$ cat config.mk
export PLATFORM = asap7
export DESIGN_NAME = unwrap_shifter
export DESIGN_NICKNAME = d
export VERILOG_FILES = /design/src/rtl/unwrap_shifter.sv
export SDC_FILE = /design/constraint.sdc
export NUM_CORES = 1
export LEC_CHECK = 0
export BUFFER_PORTS_ARGS = -buffer_cell BUFx4_ASAP7_75t_R
export CORE_MARGIN = 1
export CORE_UTILIZATION = 53
export CORNER = BC
export CTS_CLUSTER_DIAMETER = 8
export DETAILED_ROUTE_END_ITERATION = 8
export PLACE_DENSITY_LB_ADDON = 0.25
export SYNTH_ARGS = -nofsm -noshare
export SYNTH_HDL_FRONTEND = slang
export SYNTH_SLANG_ARGS = --single-unit
$ cat constraint.sdc
# times in ps, capacitances in fF
create_clock -name Phi1 -period 250 [get_ports Phi1]
set_clock_uncertainty 20 [all_clocks]
set_input_delay 25 -clock Phi1 [delete_from_list [all_inputs] [get_ports Phi1]]
set_output_delay 25 -clock Phi1 [all_outputs]
set_load 2 [all_outputs]
$ cat src/rtl/unwrap_shifter.sv
// Undoes the kernel's word-line rotation and reports the one-hot position.
// Two-entry FIFO (output register + skid) with a registered ready.
module unwrap_shifter #(
    parameter int WIDTH = 9
) (
    input  logic             Phi1,
    input  logic             Reset_s1,
    input  logic             in_valid_s1,
    output logic             in_ready_s1,
    input  logic [2:0]       shiftcontrol_s1,
    input  logic [WIDTH-1:0] wrapped_s1,
    output logic             out_valid_s1,
    input  logic             out_ready_s1,
    output logic [WIDTH-1:0] unwrapped_s1,
    output logic [3:0]       index_s1,
    output logic             ctrl_err_s1,
    output logic             data_err_s1,
    output logic             seq_err_s1
);

    // Entry layout: {unwrapped, index, ctrl_err, data_err}
    localparam int EW = WIDTH + 6;
    localparam logic [EW-1:0] RESET_ENTRY = {{WIDTH{1'b0}}, 4'hF, 1'b0, 1'b0};

    logic [1:0]       occ_q, occ_d;
    logic [EW-1:0]    head_q, head_d;
    logic [EW-1:0]    skid_q, skid_d;
    logic             in_ready_q, in_ready_d;
    logic [2:0]       exp_q, exp_d;
    logic             seq_err_q, seq_err_d;

    logic             ctrl_ok;
    logic [WIDTH-1:0] rot;
    logic [3:0]       ones;
    logic [3:0]       pos;
    logic             data_ok;
    logic [EW-1:0]    new_entry;
    logic             accept;
    logic             deliver;

    always_comb begin
        ctrl_ok = (shiftcontrol_s1 == 3'b100) || (shiftcontrol_s1 == 3'b010) ||
                  (shiftcontrol_s1 == 3'b001);
        case (shiftcontrol_s1)
            3'b010:  rot = {wrapped_s1[WIDTH-2:0], wrapped_s1[WIDTH-1]};
            3'b001:  rot = {wrapped_s1[WIDTH-3:0], wrapped_s1[WIDTH-1:WIDTH-2]};
            default: rot = wrapped_s1;
        endcase
        ones = 4'd0;
        pos  = 4'd0;
        for (int i = 0; i < WIDTH; i++) begin
            if (rot[i]) begin
                ones = ones + 4'd1;
                pos  = 4'(i);
            end
        end
        data_ok   = (ones == 4'd1);
        new_entry = {rot, data_ok ? pos : 4'hF, ~ctrl_ok, ~data_ok};
    end

    always_comb begin
        accept     = in_valid_s1 && in_ready_q;
        deliver    = (occ_q != 2'd0) && out_ready_s1;
        occ_d      = occ_q;
        head_d     = head_q;
        skid_d     = skid_q;
        exp_d      = exp_q;
        seq_err_d  = seq_err_q;
        case (occ_q)
            2'd0: begin
                if (accept) begin
                    head_d = new_entry;
                    occ_d  = 2'd1;
                end
            end
            2'd1: begin
                if (accept && deliver) begin
                    head_d = new_entry;
                end else if (accept) begin
                    skid_d = new_entry;
                    occ_d  = 2'd2;
                end else if (deliver) begin
                    occ_d  = 2'd0;
                end
            end
            default: begin
                // Ready is low whenever full, so only a drain can happen here.
                if (deliver) begin
                    head_d = skid_q;
                    occ_d  = 2'd1;
                end
            end
        endcase
        in_ready_d = (occ_d < 2'd2);
        if (accept && ctrl_ok) begin
            exp_d = {shiftcontrol_s1[1:0], shiftcontrol_s1[2]};
            if (shiftcontrol_s1 != exp_q) seq_err_d = 1'b1;
        end
    end

    always_ff @(posedge Phi1) begin
        if (Reset_s1) begin
            occ_q      <= 2'd0;
            head_q     <= RESET_ENTRY;
            skid_q     <= RESET_ENTRY;
            in_ready_q <= 1'b0;
            exp_q      <= 3'b001;
            seq_err_q  <= 1'b0;
        end else begin
            occ_q      <= occ_d;
            head_q     <= head_d;
            skid_q     <= skid_d;
            in_ready_q <= in_ready_d;
            exp_q      <= exp_d;
            seq_err_q  <= seq_err_d;
        end
    end

    assign in_ready_s1  = in_ready_q;
    assign out_valid_s1 = (occ_q != 2'd0);
    assign unwrapped_s1 = head_q[EW-1:6];
    assign index_s1     = head_q[5:2];
    assign ctrl_err_s1  = head_q[1];
    assign data_err_s1  = head_q[0];
    assign seq_err_s1   = seq_err_q;

endmodule

$ cat asap7_excerpts/config.mk
# From asap7/config.mk (excerpt)
# The design's config.mk overrides what is set with ?=.
export DONT_USE_CELLS          = *x1p*_ASAP7* *xp*_ASAP7*
export DONT_USE_CELLS          += SDF* ICG*
export PLACE_DENSITY ?= 0.60
export MIN_ROUTING_LAYER       ?= M2
export MIN_CLK_ROUTING_LAYER   ?= M4
export MAX_ROUTING_LAYER       ?= M7
$ cat asap7_excerpts/tech.lef
# From asap7/lef/asap7_tech_1x_201209.lef (excerpt)
LAYER M2
  TYPE ROUTING ;
  DIRECTION HORIZONTAL ;
  WIDTH 0.018 ;
  PITCH 0.045 0.036 ;
END M2
LAYER M3
  TYPE ROUTING ;
  DIRECTION VERTICAL ;
  PITCH 0.036 ;
  WIDTH 0.018 ;
END M3
LAYER M4
  TYPE ROUTING ;
  DIRECTION HORIZONTAL ;
  PITCH 0.048 ;
  WIDTH 0.024 ;
END M4
LAYER M5
  TYPE ROUTING ;
  DIRECTION VERTICAL ;
  PITCH 0.048 ;
  WIDTH 0.024 ;
END M5
LAYER M6
  TYPE ROUTING ;
  DIRECTION HORIZONTAL ;
  PITCH 0.064 ;
  WIDTH 0.032 ;
END M6
LAYER M7
  TYPE ROUTING ;
  DIRECTION VERTICAL ;
  PITCH 0.064 ;
  WIDTH 0.032 ;
  TYPE ROUTING ;
  DIRECTION VERTICAL ;
END M7
# From asap7/lef/asap7sc7p5t_28_R_1x_220121a.lef (excerpt)
SITE asap7sc7p5t
  CLASS CORE ;
  SIZE 0.054 BY 0.270 ;
END asap7sc7p5t
$ cat asap7_excerpts/setRC.tcl
# From asap7/setRC.tcl (excerpt)
# kohm/um and fF/um, for estimates until the routed wires are extracted.
set_layer_rc -layer M2 -resistance 4.62311E-02 -capacitance 1.84542E-01
set_layer_rc -layer M3 -resistance 3.63251E-02 -capacitance 1.53955E-01
set_layer_rc -layer M4 -resistance 2.03083E-02 -capacitance 1.89434E-01
set_layer_rc -layer M5 -resistance 1.93005E-02 -capacitance 1.71593E-01
set_layer_rc -layer M6 -resistance 1.18619E-02 -capacitance 1.76146E-01
set_layer_rc -layer M7 -resistance 1.25311E-02 -capacitance 1.47030E-01
set_wire_rc -signal -resistance 3.23151E-02 -capacitance 1.73323E-01
set_wire_rc -clock -resistance 5.13971E-02 -capacitance 1.44549E-01
$ cat asap7_excerpts/cells.lib
/* Parts of the Liberty data used for synthesis and timing (excerpt, values as in the source).
   Cells: for some kinds of gate, the type with the most instances after synthesis of run 1. It also
   covers part of the worst setup path after layout of run 1. Delay tables are given for some arcs
   of that path, cut to the rows and columns near its slews and loads. Where several tables fit an
   arc's edges, the slowest sets its delay; tables that set no delay on this path are left out. All
   files have the units and conditions of the first. Everything else is left out. */
/* asap7/lib/NLDM/asap7sc7p5t_INVBUF_RVT_FF_nldm_220122.lib.gz */
library (asap7sc7p5t_INVBUF_RVT_FF_nldm_211120) {
  delay_model : table_lookup;
  capacitive_load_unit (1,ff);
  leakage_power_unit : "1pW";
  time_unit : "1ps";
  voltage_unit : "1V";
  input_threshold_pct_fall : 50;
  input_threshold_pct_rise : 50;
  nom_temperature : 0;
  nom_voltage : 0.77;
  output_threshold_pct_fall : 50;
  output_threshold_pct_rise : 50;
  slew_lower_threshold_pct_fall : 10;
  slew_lower_threshold_pct_rise : 10;
  slew_upper_threshold_pct_fall : 90;
  slew_upper_threshold_pct_rise : 90;
  operating_conditions (PVT_0P77V_0C) {
    process : 1;
    temperature : 0;
    voltage : 0.77;
  }
  lu_table_template (delay_template_7x7_x1) {
    variable_1 : input_net_transition;
    variable_2 : total_output_net_capacitance;
  }
  cell (BUFx4_ASAP7_75t_R) {
    area : 0.10206;
    pin (Y) {
      direction : output;
      function : "A";
      max_capacitance : 184.32;
      timing () {
        related_pin : "A";
        timing_sense : positive_unate;
        timing_type : combinational;
        cell_rise (delay_template_7x7_x1) {
          index_1 ("5, 10");
          index_2 ("5.76, 11.52, 23.04");
          values ( \
            "20.6091, 25.1072, 33.219", \
            "22.2241, 26.7628, 34.855" \
          );
        }
      }
    }
    pin (A) {
      direction : input;
      capacitance : 0.581966;
    }
  }
  cell (INVx1_ASAP7_75t_R) {
    area : 0.04374;
    leakage_power () {
      value : 32.6162;
    }
    pin (Y) {
      direction : output;
      function : "!A";
      max_capacitance : 46.08;
      timing () {
        related_pin : "A";
        timing_sense : negative_unate;
        timing_type : combinational;
        cell_fall (delay_template_7x7_x1) {
          index_1 ("20, 40");
          index_2 ("1.44, 2.88, 5.76, 11.52");
          values ( \
            "10.1602, 14.3589, 21.2492, 34.4354", \
            "13.0167, 18.6943, 27.2499, 40.9069" \
          );
        }
      }
    }
    pin (A) {
      direction : input;
      capacitance : 0.683716;
    }
  }
}
/* asap7/lib/NLDM/asap7sc7p5t_OA_RVT_FF_nldm_211120.lib.gz */
library (asap7sc7p5t_OA_RVT_FF_nldm_211120) {
  lu_table_template (delay_template_7x7_x1) {
    variable_1 : input_net_transition;
    variable_2 : total_output_net_capacitance;
  }
  cell (OA211x2_ASAP7_75t_R) {
    area : 0.11664;
    leakage_power () {
      value : 109.87;
    }
    pin (Y) {
      direction : output;
      function : "(A1 * B * C) + (A2 * B * C)";
      max_capacitance : 92.16;
      timing () {
        related_pin : "C";
        timing_sense : positive_unate;
        timing_type : combinational;
        when : "(A1 * A2 * B)";
        cell_fall (delay_template_7x7_x1) {
          index_1 ("5, 10");
          index_2 ("1.44, 2.88, 5.76");
          values ( \
            "27.1437, 30.0481, 34.6625", \
            "28.6706, 31.5883, 36.2155" \
          );
        }
      }
    }
    pin (A1) {
      direction : input;
      capacitance : 0.541166;
    }
    pin (A2) {
      direction : input;
      capacitance : 0.570419;
    }
    pin (B) {
      direction : input;
      capacitance : 0.437017;
    }
    pin (C) {
      direction : input;
      capacitance : 0.447261;
    }
  }
}
/* asap7/lib/NLDM/asap7sc7p5t_SIMPLE_RVT_FF_nldm_211120.lib.gz */
library (asap7sc7p5t_SIMPLE_RVT_FF_nldm_250407) {
  lu_table_template (delay_template_7x7) {
    variable_1 : input_net_transition;
    variable_2 : total_output_net_capacitance;
  }
  cell (AND3x1_ASAP7_75t_R) {
    area : 0.08748;
    pin (Y) {
      direction : output;
      function : "(A * B * C)";
      max_capacitance : 46.08;
      timing () {
        related_pin : "A";
        timing_sense : positive_unate;
        timing_type : combinational;
        cell_rise (delay_template_7x7) {
          index_1 ("5, 10, 20");
          index_2 ("0.72, 1.44, 2.88");
          values ( \
            "16.0344, 18.6404, 23.0903", \
            "17.3127, 19.9042, 24.3472", \
            "19.8466, 22.4517, 26.9087" \
          );
        }
      }
    }
    pin (A) {
      direction : input;
      capacitance : 0.653322;
    }
    pin (B) {
      direction : input;
      capacitance : 0.612447;
    }
    pin (C) {
      direction : input;
      capacitance : 0.645417;
    }
  }
  cell (NAND2x1_ASAP7_75t_R) {
    area : 0.08748;
    cell_leakage_power : 73.0228;
    leakage_power () {
      value : 73.0228;
    }
    pin (Y) {
      direction : output;
      function : "(!A) + (!B)";
      max_capacitance : 46.08;
    }
    pin (A) {
      direction : input;
      capacitance : 1.07898;
    }
    pin (B) {
      direction : input;
      capacitance : 1.08055;
    }
  }
  cell (OR2x2_ASAP7_75t_R) {
    area : 0.08748;
    pin (Y) {
      direction : output;
      function : "(A) + (B)";
      max_capacitance : 92.16;
      timing () {
        related_pin : "A";
        timing_sense : positive_unate;
        timing_type : combinational;
        cell_fall (delay_template_7x7) {
          index_1 ("20, 40, 80");
          index_2 ("1.44, 2.88");
          values ( \
            "20.041, 22.4971", \
            "23.4809, 26.0188", \
            "28.4383, 31.1127" \
          );
        }
      }
    }
    pin (A) {
      direction : input;
      capacitance : 0.574119;
    }
    pin (B) {
      direction : input;
      capacitance : 0.572042;
    }
  }
}
/* asap7/lib/NLDM/asap7sc7p5t_SEQ_RVT_FF_nldm_220123.lib */
library (asap7sc7p5t_SEQ_RVT_FF_nldm_220123) {
  cell (DFFHQNx1_ASAP7_75t_R) {
    area : 0.2916;
    leakage_power () {
      value : 150.698;
    }
    pin (QN) {
      direction : output;
      function : "IQN";
      max_capacitance : 46.08;
    }
    pin (CLK) {
      direction : input;
      capacitance : 0.52201;
    }
    pin (D) {
      direction : input;
      capacitance : 0.62135;
    }
    ff (IQN,IQNN) {
      clocked_on : "CLK";
      next_state : "!D";
    }
  }
}
Cells and area after synthesis of run 1, for the excerpt's cell types --
Instances and area:
- DFFHQNx1 | count 37, area 10.789 sq um
- OA211x2 | count 33, area 3.849 sq um
- INVx1 | count 33, area 1.443 sq um
- NAND2x1 | count 28, area 2.449 sq um
- OR2x2 | count 10, area 0.875 sq um
- AND3x1 | count 6, area 0.525 sq um
- types not in the excerpt (23) | count 161, area 18.108 sq um
- total | count 308, area 38.039 sq um

Cell delays on the worst setup path of the routed design of run 1 --
Loads are pin plus wire capacitance. Wire resistance can move a delay away from a plain table lookup.
Launch: path kind input-to-reg, arrival at the input port 25.0 ps
Arcs:
- BUFx4 | timing arc A to Y, transitions rise to rise, input wire delay 0.0 ps, slew at the input 0.1 ps, fanout 14, load 9.77 fF, arc delay 21.9 ps, arrival at the output 47.0 ps
- INVx1 | timing arc A to Y, transitions rise to fall, input wire delay 0.4 ps, slew at the input 20.5 ps, fanout 7, load 4.69 fF, arc delay 18.7 ps, arrival at the output 66.0 ps
- OR2x2 | timing arc A to Y, transitions fall to fall, input wire delay 0.3 ps, slew at the input 27.7 ps, fanout 1, load 0.54 fF, arc delay 19.8 ps, arrival at the output 86.1 ps
- OA211x2 | timing arc C to Y, transitions fall to fall, input wire delay 0.0 ps, slew at the input 6.1 ps, fanout 2, load 2.55 fF, arc delay 29.6 ps, arrival at the output 115.8 ps
- XNOR2x1 | timing arc B to Y, transitions fall to fall, input wire delay 0.3 ps, slew at the input 14.1 ps, fanout 1, load 1.74 fF, arc delay 18.1 ps, arrival at the output 134.1 ps
- XNOR2x1 | timing arc B to Y, transitions fall to fall, input wire delay 0.1 ps, slew at the input 13.4 ps, fanout 3, load 3.74 fF, arc delay 22.0 ps, arrival at the output 156.2 ps
- XOR2x2 | timing arc B to Y, transitions fall to rise, input wire delay 0.3 ps, slew at the input 22.5 ps, fanout 3, load 2.14 fF, arc delay 30.1 ps, arrival at the output 186.6 ps
- OR3x1 | timing arc B to Y, transitions rise to rise, input wire delay 0.1 ps, slew at the input 11.3 ps, fanout 2, load 1.45 fF, arc delay 14.3 ps, arrival at the output 201.0 ps
- AND3x1 | timing arc A to Y, transitions rise to rise, input wire delay 0.2 ps, slew at the input 11.2 ps, fanout 3, load 2.69 fF, arc delay 24.0 ps, arrival at the output 225.1 ps
- OA211x2 | timing arc A1 to Y, transitions rise to rise, input wire delay 0.2 ps, slew at the input 20.7 ps, fanout 1, load 0.67 fF, arc delay 22.1 ps, arrival at the output 247.5 ps
At the end point: data arrival time 247.5 ps, required time 259.8 ps, slack 12.3 ps

==> qor.txt, run 1 <==
Status - complete, no violations
# diodes - 0
CP peak stage delay - 30 ps
Fraction of layout cells with a size suffix above 1 - 47.2%
Final ANT Viol Nets - 0
PD cells - 13900 nW/um2
Postcts setup bufs - 0
TritonCTS Sinks - 37
WP buf/inv - 2
Worst-path clk slew - 27 ps
Average size of a mapped cell - 0.124 um2
Reg-to-reg critical path startpoint - occ_q[1]
Leading post-synthesis cells by cell area - DFFHQNx1 (28%), OA211x2 (10%), NAND2x1 (6.4%), OR3x1 (6.4%), OA21x2 (5.4%)
Synth Warn # - 1
Global-route wire length before repair - 1160 um
Non-Filler Instances - 418
CTS Buf Count - 5
Worst Tran Pin Value - 65.2 ps
VDD IR-drop max - 3750 uV
CP Class - primary input to register
Chip width - 10.5 um
WL/cell - 1.63 um
Worst-skew pair later-pin latency - 39 ps
CTS max path bufs - 2
DP Wirelength - 527 um
Fillers - 407
Nets - 371
Cells after synthesis - 308
RSZ-0062 raised after global routing - false
CTS tree - built
Achievable Freq - 4210 MHz
Via count - 2803
Hold_ws - 0.928 ps
Height of the die - 10.5 um
Syn_nets - 324
CTS root buf - BUFx2
Delay-heaviest family, CP - XOR/XNOR gates
Die ar. - 110 um2
Area Growth Syn to Fin - 17.7%
I/O pin cnt - 34
Initial Util - 53.9%
HP Start - out_ready_s1
Synth cell types - 29
Crit path launch type - primary input
Count leader, synth - DFFHQNx1
Worst slew margin - 79.6%
Min cycle time layout - 238 ps
Synth area leader - DFFHQNx1
Final setup viols - 0
Sequential cell area fraction in the yosys report - 28.4%
CP Cell Sequence - BUFx4 -> INVx1 -> OR2x2 -> OA211x2 -> XNOR2x1 -> XNOR2x1 -> XOR2x2 -> OR3x1 -> AND3x1 -> OA211x2
Async SR Flop Fraction - 0%
Worst min-delay path class - primary input to register
Synth Flop Type - DFFHQNx1
Max-slew violation count - 0
Initial DRT Pass Iterations - 3
Largest net degree at the start of global routing - 30
Number of synthesized register bits - 37
Critical-path maximum fanout - 14
Routability Congestion - 0.529
Initial DRC count - 44
Grt ovf - 0
Final Core Density - 63.5%
Final hold vios - 0
# port buffers - 33
Synthesized area - 38.0 um2
Drt drc - 0
CP max-delay cell - XOR2x2
Row count - 31
H-tree level count - 2
Core ar. - 70.5 um2
Final wirelength - 681 um
All-Layer GR Usage - 7.88%
Placed instance count - 408
Final period util - 95.1%
Max-cap check violation count - 0
Top cell type's share of synthesized area - 28.4%
Vias in the first global route - 2703
Leak - 28.1 nW
Critical path data arrival time - 248 ps
CP startpoint - shiftcontrol_s1[2]
Synth top cells by count - DFFHQNx1 (37), INVx1 (33), OA211x2 (33)
Setup TNS - 0 ps
Vias per inst - 6.71
CP endpoint kind - register
WP data required - 260 ps
## where the power goes
part | switching [mW] | internal (mW)
logic | 0.106 | 0.127
registers | 0.00666 | 0.236
clock network | 0.0811 | 0.0672
## registers in the layout, summed over array words and instances, names as in the netlist
name and flops:
in_ready_s1 1, head_q 15, exp_q 3, skid_q 15, seq_err_s1 1, occ_q 2
## final cells by class
type                    count  area (um2)  area share [%]
inverters                  34        1.50            3.35
repair buffers             70        6.75            15.1
clock buffers               7       0.714            1.60
multi-input cells         207        23.1            51.6
well taps                  62        1.81            4.04
clock inverters             1       0.102           0.228
flip-flops and latches     37        10.8            24.1
## worst register-to-register path, delay by kind of cell, from the launching register on
family          cells  stage delay, ps
compound gates      3              68
buf+inv             2              59
flops               1              48
simple gates        1              13
## cell families (layout without fill, tap and decap cells)
| family | Yosys count | after routing | synth area share (%) |
|---|---|---|---|
| simple gates | 87 | 87 | 20.2 |
| flops | 37 | 37 | 28.4 |
| compound gates | 108 | 108 | 35.2 |
| buf+inv | 64 | 112 | 11.0 |
| xor+xnor | 12 | 12 | 5.21 |
## placed cells by master, fill, tap and decap left out, drive strengths merged
cell type   n
OA21       20
OA22        3
AO211       5
OA211      33
AO221       3
AOI211     11
AND3        6
AOI21       8
NAND2      28
OR4         5
OA33        3
XOR2        6
NOR2        5
OR2        10
AND2        5
OR3        28
INV        35
AO32        1
AO21       18
AO31        1
DFFHQN     37
BUF        77
OAI21       2
XNOR2       6
## per-layer routing
metal  vias to the layer above  routed length [um]  global-route usage [%]
M4                          18                  44                    2.13
M7                           -                   0                       0
M5                           0                  13                    1.53
M3                         106                 354                    17.0
M1                        1168                   -                       -
M6                           0                   0                       0
M2                        1511                 269                    17.3
## path summary, 6_finish.rpt
path / to / slack, ps / cells after the start
worst min register to register: seq_err_s1 / 18 / 1
worst max register to register: head_q[2] / 35 / 6
worst min-delay path: in_ready_s1 / 0.9 / 4
worst max-delay path: head_q[0] / 12 / 10
## timing repair
item / in CTS / in global routing
resized for setup: 0 / 0
hold endpoints to repair: 15 / 0
hold buffers: 2 / 0
## metrics by stage
stage	worst slack (ps)	total power, mW	instance area [um2]
detailed placement	-34.1	0.483	43.8
finish	12.3	0.623	44.8
global placement	-32.0	0.481	43.8
CTS	13.8	0.624	44.8
floorplan	-19.3	0.434	38.8
global route	8.17	0.641	44.8
Note: power is estimated with default switching activity, not from simulation.
==> run 2, diff against run 1 <==
--- a/config.mk
+++ b/config.mk
@@ -6,7 +6,7 @@
 export NUM_CORES = 1
 export LEC_CHECK = 0
 export BUFFER_PORTS_ARGS = -buffer_cell BUFx4_ASAP7_75t_R
-export CORE_MARGIN = 1
+export CORE_ASPECT_RATIO = 0.75
 export CORE_UTILIZATION = 53
 export CORNER = BC
 export CTS_CLUSTER_DIAMETER = 8
==> constraint.sdc (replaced) <==
# times in ps, capacitances in fF
create_clock -name Phi1 -period 250 [get_ports Phi1]
set_clock_uncertainty 20 [all_clocks]
set_input_delay 0 -clock Phi1 [delete_from_list [all_inputs] [get_ports Phi1]]
set_output_delay 0 -clock Phi1 [all_outputs]
set_load 2 [all_outputs]
==> run 2 against run 1 <==
  * Design area is essentially flat
  * Sequential share of layout area barely moved
  * Combinational power barely moved
  * Die area up 0.33%
  * Critical path type unchanged
  * Core utilization grew 2.2 points
  * Total power down 3.8%
  * First-iteration DRC count grew 130%
  * Fmax increased by 5.8%
  * Final cell count is 0.48% lower
  * Worst setup slack gained 13 ps
  * Worst hold slack worse by 0.54 ps
  * Sequential power barely moved
  * Highest routed layer unchanged
==> qor.txt, run 2 (same netlist as run 1, synthesis figures left out) <==
Worst Tran Pin Value - 80.0 ps (+14.8 ps)
Via count - 2987 (+6.6%)
Die ar. - 110 um2 (+0.33%)
Final hold vios - 0 (unchanged)
Min cycle time layout - 225 ps (-13.1 ps)
Commonest non-fill, non-tap cells in the layout - DFFHQNx1 (37), INVx1 (33), OA211x2 (33), BUFx4 (33), BUFx3 (30)
M3 WL post-DR - 343 um (-3.1%)
CTS max path bufs - 2 (unchanged)
Crit Reg-Reg Endpoint - skid_q[7]
Global-route wire length before repair - 1260 um (+8.4%)
Multi-input logic area - 23.1 um2 (about the same)
Crit path launch type - primary input
CTS root buf - BUFx2
Final ANT Viol Nets - 0 (unchanged)
Initial DRT Pass Iterations - 3 (unchanged)
Setup slack, reg-to-reg - 35 ps (about the same)
RSZ-0062 raised after global routing - false
Max-slew violation count - 0 (unchanged)
PD cells - 13400 nW/um2 (-3.9%)
I/O pin cnt - 34 (unchanged)
Reg-to-reg critical path startpoint - in_ready_s1
FF+latch area - 10.8 um2 (unchanged)
Nets - 379 (+2.2%)
VDD IR-drop max - 4340 uV (+16%)
Final wirelength - 750 um (+10%)
Height of the die - 9.34 um (-11%)
Delay-heaviest family, CP - buffers and inverters
Fillers - 376 (-7.6%)
Status - complete, no violations
CP startpoint - shiftcontrol_s1[2]
CTS tree - built
Achievable Freq - 4450 MHz (+5.8%)
DP Wirelength - 554 um (+5.1%)
CP Class - primary input to register
# port buffers - 33 (unchanged)
H-tree level count - 2 (unchanged)
Hold_ws - 0.383 ps (-0.545 ps)
Placed instance count - 396 (-2.9%)
Final setup viols - 0 (unchanged)
# diodes - 0 (unchanged)
Critical-path maximum fanout - 14 (unchanged)
CP peak stage delay - 28 ps (-2 ps)
Routability Congestion - 0.551 (+4.1%)
Grt ovf - 0 (unchanged)
WL/cell - 1.80 um (+11%)
Largest net degree at the start of global routing - 22 (-27%)
M2 WL - 312 um (+16%)
Area Growth Syn to Fin - 17.9% (about the same)
CP Cell Sequence - BUFx2 -> BUFx4 -> INVx1 -> BUFx3 -> OA211x2 -> AND2x4 -> XNOR2x2 -> XOR2x2 -> OR3x1 -> AO32x1 -> OA211x2
CP Depth - 11 (+1)
Initial Util - 55.7% (+1.8 points)
TritonCTS Sinks - 37 (unchanged)
All-Layer GR Usage - 8.64% (+0.76 points)
Max-cap check violation count - 0 (unchanged)
Setup TNS - 0 ps (unchanged)
Worst slew margin - 75.0% (-4.6 points)
Non-Filler Instances - 416 (-0.48%)
Largest regs - head_q x15, skid_q x15, exp_q x3
Drt drc - 0 (unchanged)
Core ar. - 68.2 um2 (-3.2%)
Top sig layer - M5
Initial DRC count - 101 (+130%)
Vias per inst - 7.18 (+7.1%)
Chip width - 11.8 um (+13%)
Total power - 599 uW (-3.8%)
Row count - 26 (-16%)
Worst-skew pair later-pin latency - 40 ps (about the same)
Commonest non-fill, non-tap cell in the layout - DFFHQNx1
WP data required - 268 ps (+8 ps)
M4 WL - 71 um (+61%)
Critical path data arrival time - 243 ps (-5 ps)
Final period util - 89.8% (-5.3 points)
Most used cell, CP - OA211x2
Fraction of layout cells with a size suffix above 1 - 48.1% (+0.89 points)
Setup crit end - skid_q[0]
Worst min-delay path class - primary input to register
CTS Buf Count - 5 (unchanged)
Worst R2R Path Depth - 7 (+1)
Worst-path clk slew - 28 ps (about the same)
CP endpoint kind - register
WP buf/inv - 4 (+2)
Vias in the first global route - 2843 (+5.2%)
CP max-delay cell - AO32x1
Leak - 28.2 nW (+0.36%)
[run 2: cell count changes in the layout (fill, tap and decap cells not counted)]
| cell | delta |
|---|---|
| AND3x1 | +1 |
| BUFx2 | +11 |
| BUFx3 | -2 |
| BUFx12 | -1 |
| AND3x2 | -1 |
| BUFx4f | -1 |
| INVx3 | +1 |
[run 2: cell type report]
type                            instances  area share [%]
Clock buffer                            6           0.976
Clock inverter                          2           0.390
Inverter                               34            3.35
Multi-Input combinational cell        207            51.5
Sequential cell                        37            24.1
Tap cell                               52            3.38
Timing Repair Buffer                   78            16.3
[run 2: worst reg2reg max path, delay by kind of cell, from the launching register on]
kind                   cells  stage delay, ps
buffers and inverters      2              43
AND/OR/NAND/NOR            4              82
AO/OA/AOI/OAI              1              20
flip-flops                 1              41
[run 2: power by group]
group | internal [mW] | switching, mW
logic | 0.128 | 0.108
registers | 0.236 | 0.00681
clock network | 0.0380 | 0.0827
[run 2: through the flow]
stage | util (%) | setup WS (ps) | instance area (um2)
after floorplan | - | 0.0858 | 38.1
after global placement | 63.5 | -9.00 | 43.3
after detailed placement | 63.5 | -12.0 | 43.3
after CTS | 65.7 | 28.1 | 44.8
after global routing | 65.7 | 20.9 | 44.8
final | 65.7 | 25.4 | 44.8
[run 2: worst min path at each step]
stage	startpoint	endpoint	depth (start not counted)
after floorplan	Reset_s1	head_q[3]	2
after global routing	wrapped_s1[7]	skid_q[13]	4
after detailed placement	out_ready_s1	in_ready_s1	3
final	in_valid_s1	seq_err_s1	6
after CTS	wrapped_s1[7]	skid_q[13]	4
after global placement	out_ready_s1	in_ready_s1	3
[run 2: repair_timing]
action	in CTS	in global routing
hold buffers	12	0
endpoints found under the hold margin	26	0
setup buffers	0	0
resized for setup	0	0
[run 2: routing by layer]
layer	vias to the layer above	track usage, %
M1	1185	-
M2	1596	21.6
M3	177	16.0
M4	29	2.29
M5	0	2.07
M6	0	0
M7	-	0
==> run 3, diff against run 2 <==
--- a/config.mk
+++ b/config.mk
@@ -11,7 +11,7 @@
 export CORNER = BC
 export CTS_CLUSTER_DIAMETER = 8
 export DETAILED_ROUTE_END_ITERATION = 8
-export PLACE_DENSITY_LB_ADDON = 0.25
+export PLACE_DENSITY = 0.8
 export SYNTH_ARGS = -nofsm -noshare
 export SYNTH_HDL_FRONTEND = slang
 export SYNTH_SLANG_ARGS = --single-unit
==> run 3 against run 2 <==
  * Combinational power is essentially flat
  * Worst hold slack gained 0.10 ps
  * Via count grew 0.54%
  * Largest cell class unchanged
  * Critical path depth is the same
==> qor.txt, run 3 (same netlist as run 1, synthesis figures left out) <==
Most Crowded Layer GR - M2
Height of the die - 9.34 um (unchanged)
I/O pin cnt - 34 (unchanged)
CP Class - primary input to register
Worst min-delay path class - primary input to register
Drt drc - 0 (unchanged)
Placed cell area - 43.2 um2 (-0.34%)
Area Growth Syn to Fin - 17.5%
Nets - 379 (unchanged)
Placement Setup Slack - -17.0 ps (-5.02 ps)
TritonCTS Sinks - 37 (unchanged)
Commonest non-fill, non-tap cells in the layout - DFFHQNx1 (37), INVx1 (33), OA211x2 (33), BUFx4 (33), BUFx3 (30)
Worst Tran Pin Value - 80.0 ps (+0.0238 ps)
CP endpoint kind - register
Vias per inst - 7.24 (+0.78%)
Max-cap check violation count - 0 (unchanged)
CTS root buf - BUFx2
Final hold vios - 0 (unchanged)
Setup TNS - 0 ps (unchanged)
Worst-skew pair later-pin latency - 38 ps (-2 ps)
Switching Fraction - 31.8% (-1.2 points)
WP data required - 267 ps (about the same)
Grt ovf - 0 (unchanged)
Via count - 3003 (+0.54%)
Resized cells post-CTS - 0 (unchanged)
Grt M2 use - 21.4% (-0.21 points)
Hold Path End - occ_q[0]
Hold_ws - 0.483 ps (+0.0998 ps)
Largest regs - head_q x15, skid_q x15, exp_q x3
Crit Reg-Reg Endpoint - skid_q[9]
Leak - 28.0 nW (-0.45%)
Clock power share - 19.3% (-0.9 points)
Initial DRT Pass Iterations - 4 (+1)
# diodes - 0 (unchanged)
Final ANT Viol Nets - 0 (unchanged)
Final wirelength - 754 um (+0.53%)
Largest net degree at the start of global routing - 23 (+4.5%)
Fillers - 367 (-2.4%)
Routability Congestion - 0.550 (-0.27%)
Final Core Density - 65.5% (-0.19 points)
WL/cell - 1.82 um (+0.78%)
All-Layer GR Usage - 8.50% (-0.15 points)
Critical-path maximum fanout - 12 (-2)
M4 Use GR - 2.84% (+0.55 points)
DP Wirelength - 567 um (+2.4%)
VDD IR-drop max - 4150 uV (-4.3%)
Status - complete, no violations
Achievable Freq - 4510 MHz (+1.3%)
Crit path launch type - primary input
Comb power frac - 39.8% (+0.4 points)
RSZ-0062 raised after global routing - false
Die ar. - 110 um2 (unchanged)
Initial Util - 55.7% (unchanged)
Worst-path clk slew - 25 ps (-3 ps)
Initial DRC count - 62 (-39%)
GR Util M3 - 15.8% (-0.20 points)
Cell depth of the worst hold path - 6 (unchanged)
Row count - 26 (unchanged)
Final period util - 88.6% (-1.2 points)
Max-slew violation count - 0 (unchanged)
Placed instance count - 395 (-0.25%)
Min cycle time layout - 222 ps (-2.94 ps)
PD cells - 13300 nW/um2 (-0.79%)
Fin area - 44.7 um2 (-0.29%)
Final worst slack - 28.4 ps (+2.94 ps)
Int Power - 405 uW (+0.68%)
Critical path data arrival time - 239 ps (-4 ps)
Total power - 593 uW (-1.1%)
# port buffers - 33 (unchanged)
Worst R2R Path Depth - 7 (unchanged)
Vias in the first global route - 2631 (-7.5%)
Reg power frac - 40.9% (+0.4 points)
Setup slack, reg-to-reg - 32 ps (-3 ps)
CTS max path bufs - 2 (unchanged)
Global-route wire length before repair - 1240 um (-1.1%)
Reg-to-reg critical path startpoint - in_ready_s1
CTS Buf Count - 5 (unchanged)
HP Start - out_ready_s1
H-tree level count - 2 (unchanged)
Worst slew margin - 75.0% (about the same)
Fraction of layout cells with a size suffix above 1 - 47.9% (-0.14 points)
Switching power - 188 uW (-4.7%)
Chip width - 11.8 um (unchanged)
Commonest non-fill, non-tap cell in the layout - DFFHQNx1
Core ar. - 68.2 um2 (unchanged)
Non-Filler Instances - 415 (-0.24%)
CTS tree - built
Final setup viols - 0 (unchanged)
==> run 3: cell count changes in the layout (fill, tap and decap cells not counted), sizes merged <==
cell  previous run  this run
BUF             84        85
INV             36        34
==> run 3: worst max-delay path, stage by stage <==
cell and delay, ps:
BUFx4 19, INVx2 19, BUFx3 24, OA21x2 18, OR2x2 16, AND2x4 15
XNOR2x2 28, XOR2x2 23, OR3x1 23, AO32x1 29, OA211x2 24
==> run 3: worst max-delay path by stage <==
stage | from | end | slack, ps | depth (start not counted)
floorplan | shiftcontrol_s1[0] | skid_q[0] | 0.09 | 10
global placement | shiftcontrol_s1[1] | skid_q[0] | -14 | 11
detailed placement | shiftcontrol_s1[1] | skid_q[0] | -17 | 11
CTS | shiftcontrol_s1[1] | skid_q[0] | 31 | 11
global route | shiftcontrol_s1[1] | skid_q[0] | 26 | 11
finish | shiftcontrol_s1[1] | skid_q[0] | 28 | 11
==> run 3: final cells by class <==
type                            count  area [um2]  share of cell area [%]
Clock buffer                        7       0.554                    1.24
Tap cell                           52        1.52                    3.39
Timing Repair Buffer               78        7.23                    16.2
Inverter                           34        1.50                    3.36
Multi-Input combinational cell    207        23.1                    51.7
Sequential cell                    37        10.8                    24.1
==> run 3: layer usage <==
layer	up-vias	wire length (um)
M1	1185	-
M2	1608	306
M3	192	352
M4	18	84
M5	0	11
M6	0	0
M7	-	0
==> run 3: power by group through the flow <==
stage,clock (mW),sequential [mW],combinational (mW)
after floorplan,0,0.251,0.179
after global placement,0,0.251,0.228
after detailed placement,0,0.251,0.230
after CTS,0.114,0.242,0.235
after global routing,0.120,0.243,0.245
final,0.115,0.242,0.236
==> run 3: repair_timing <==
action / 4_1_cts / 5_1_grt
hold endpoints to repair: 26 / 0
hold buffers: 13 / 0
setup buffers: 0 / 0
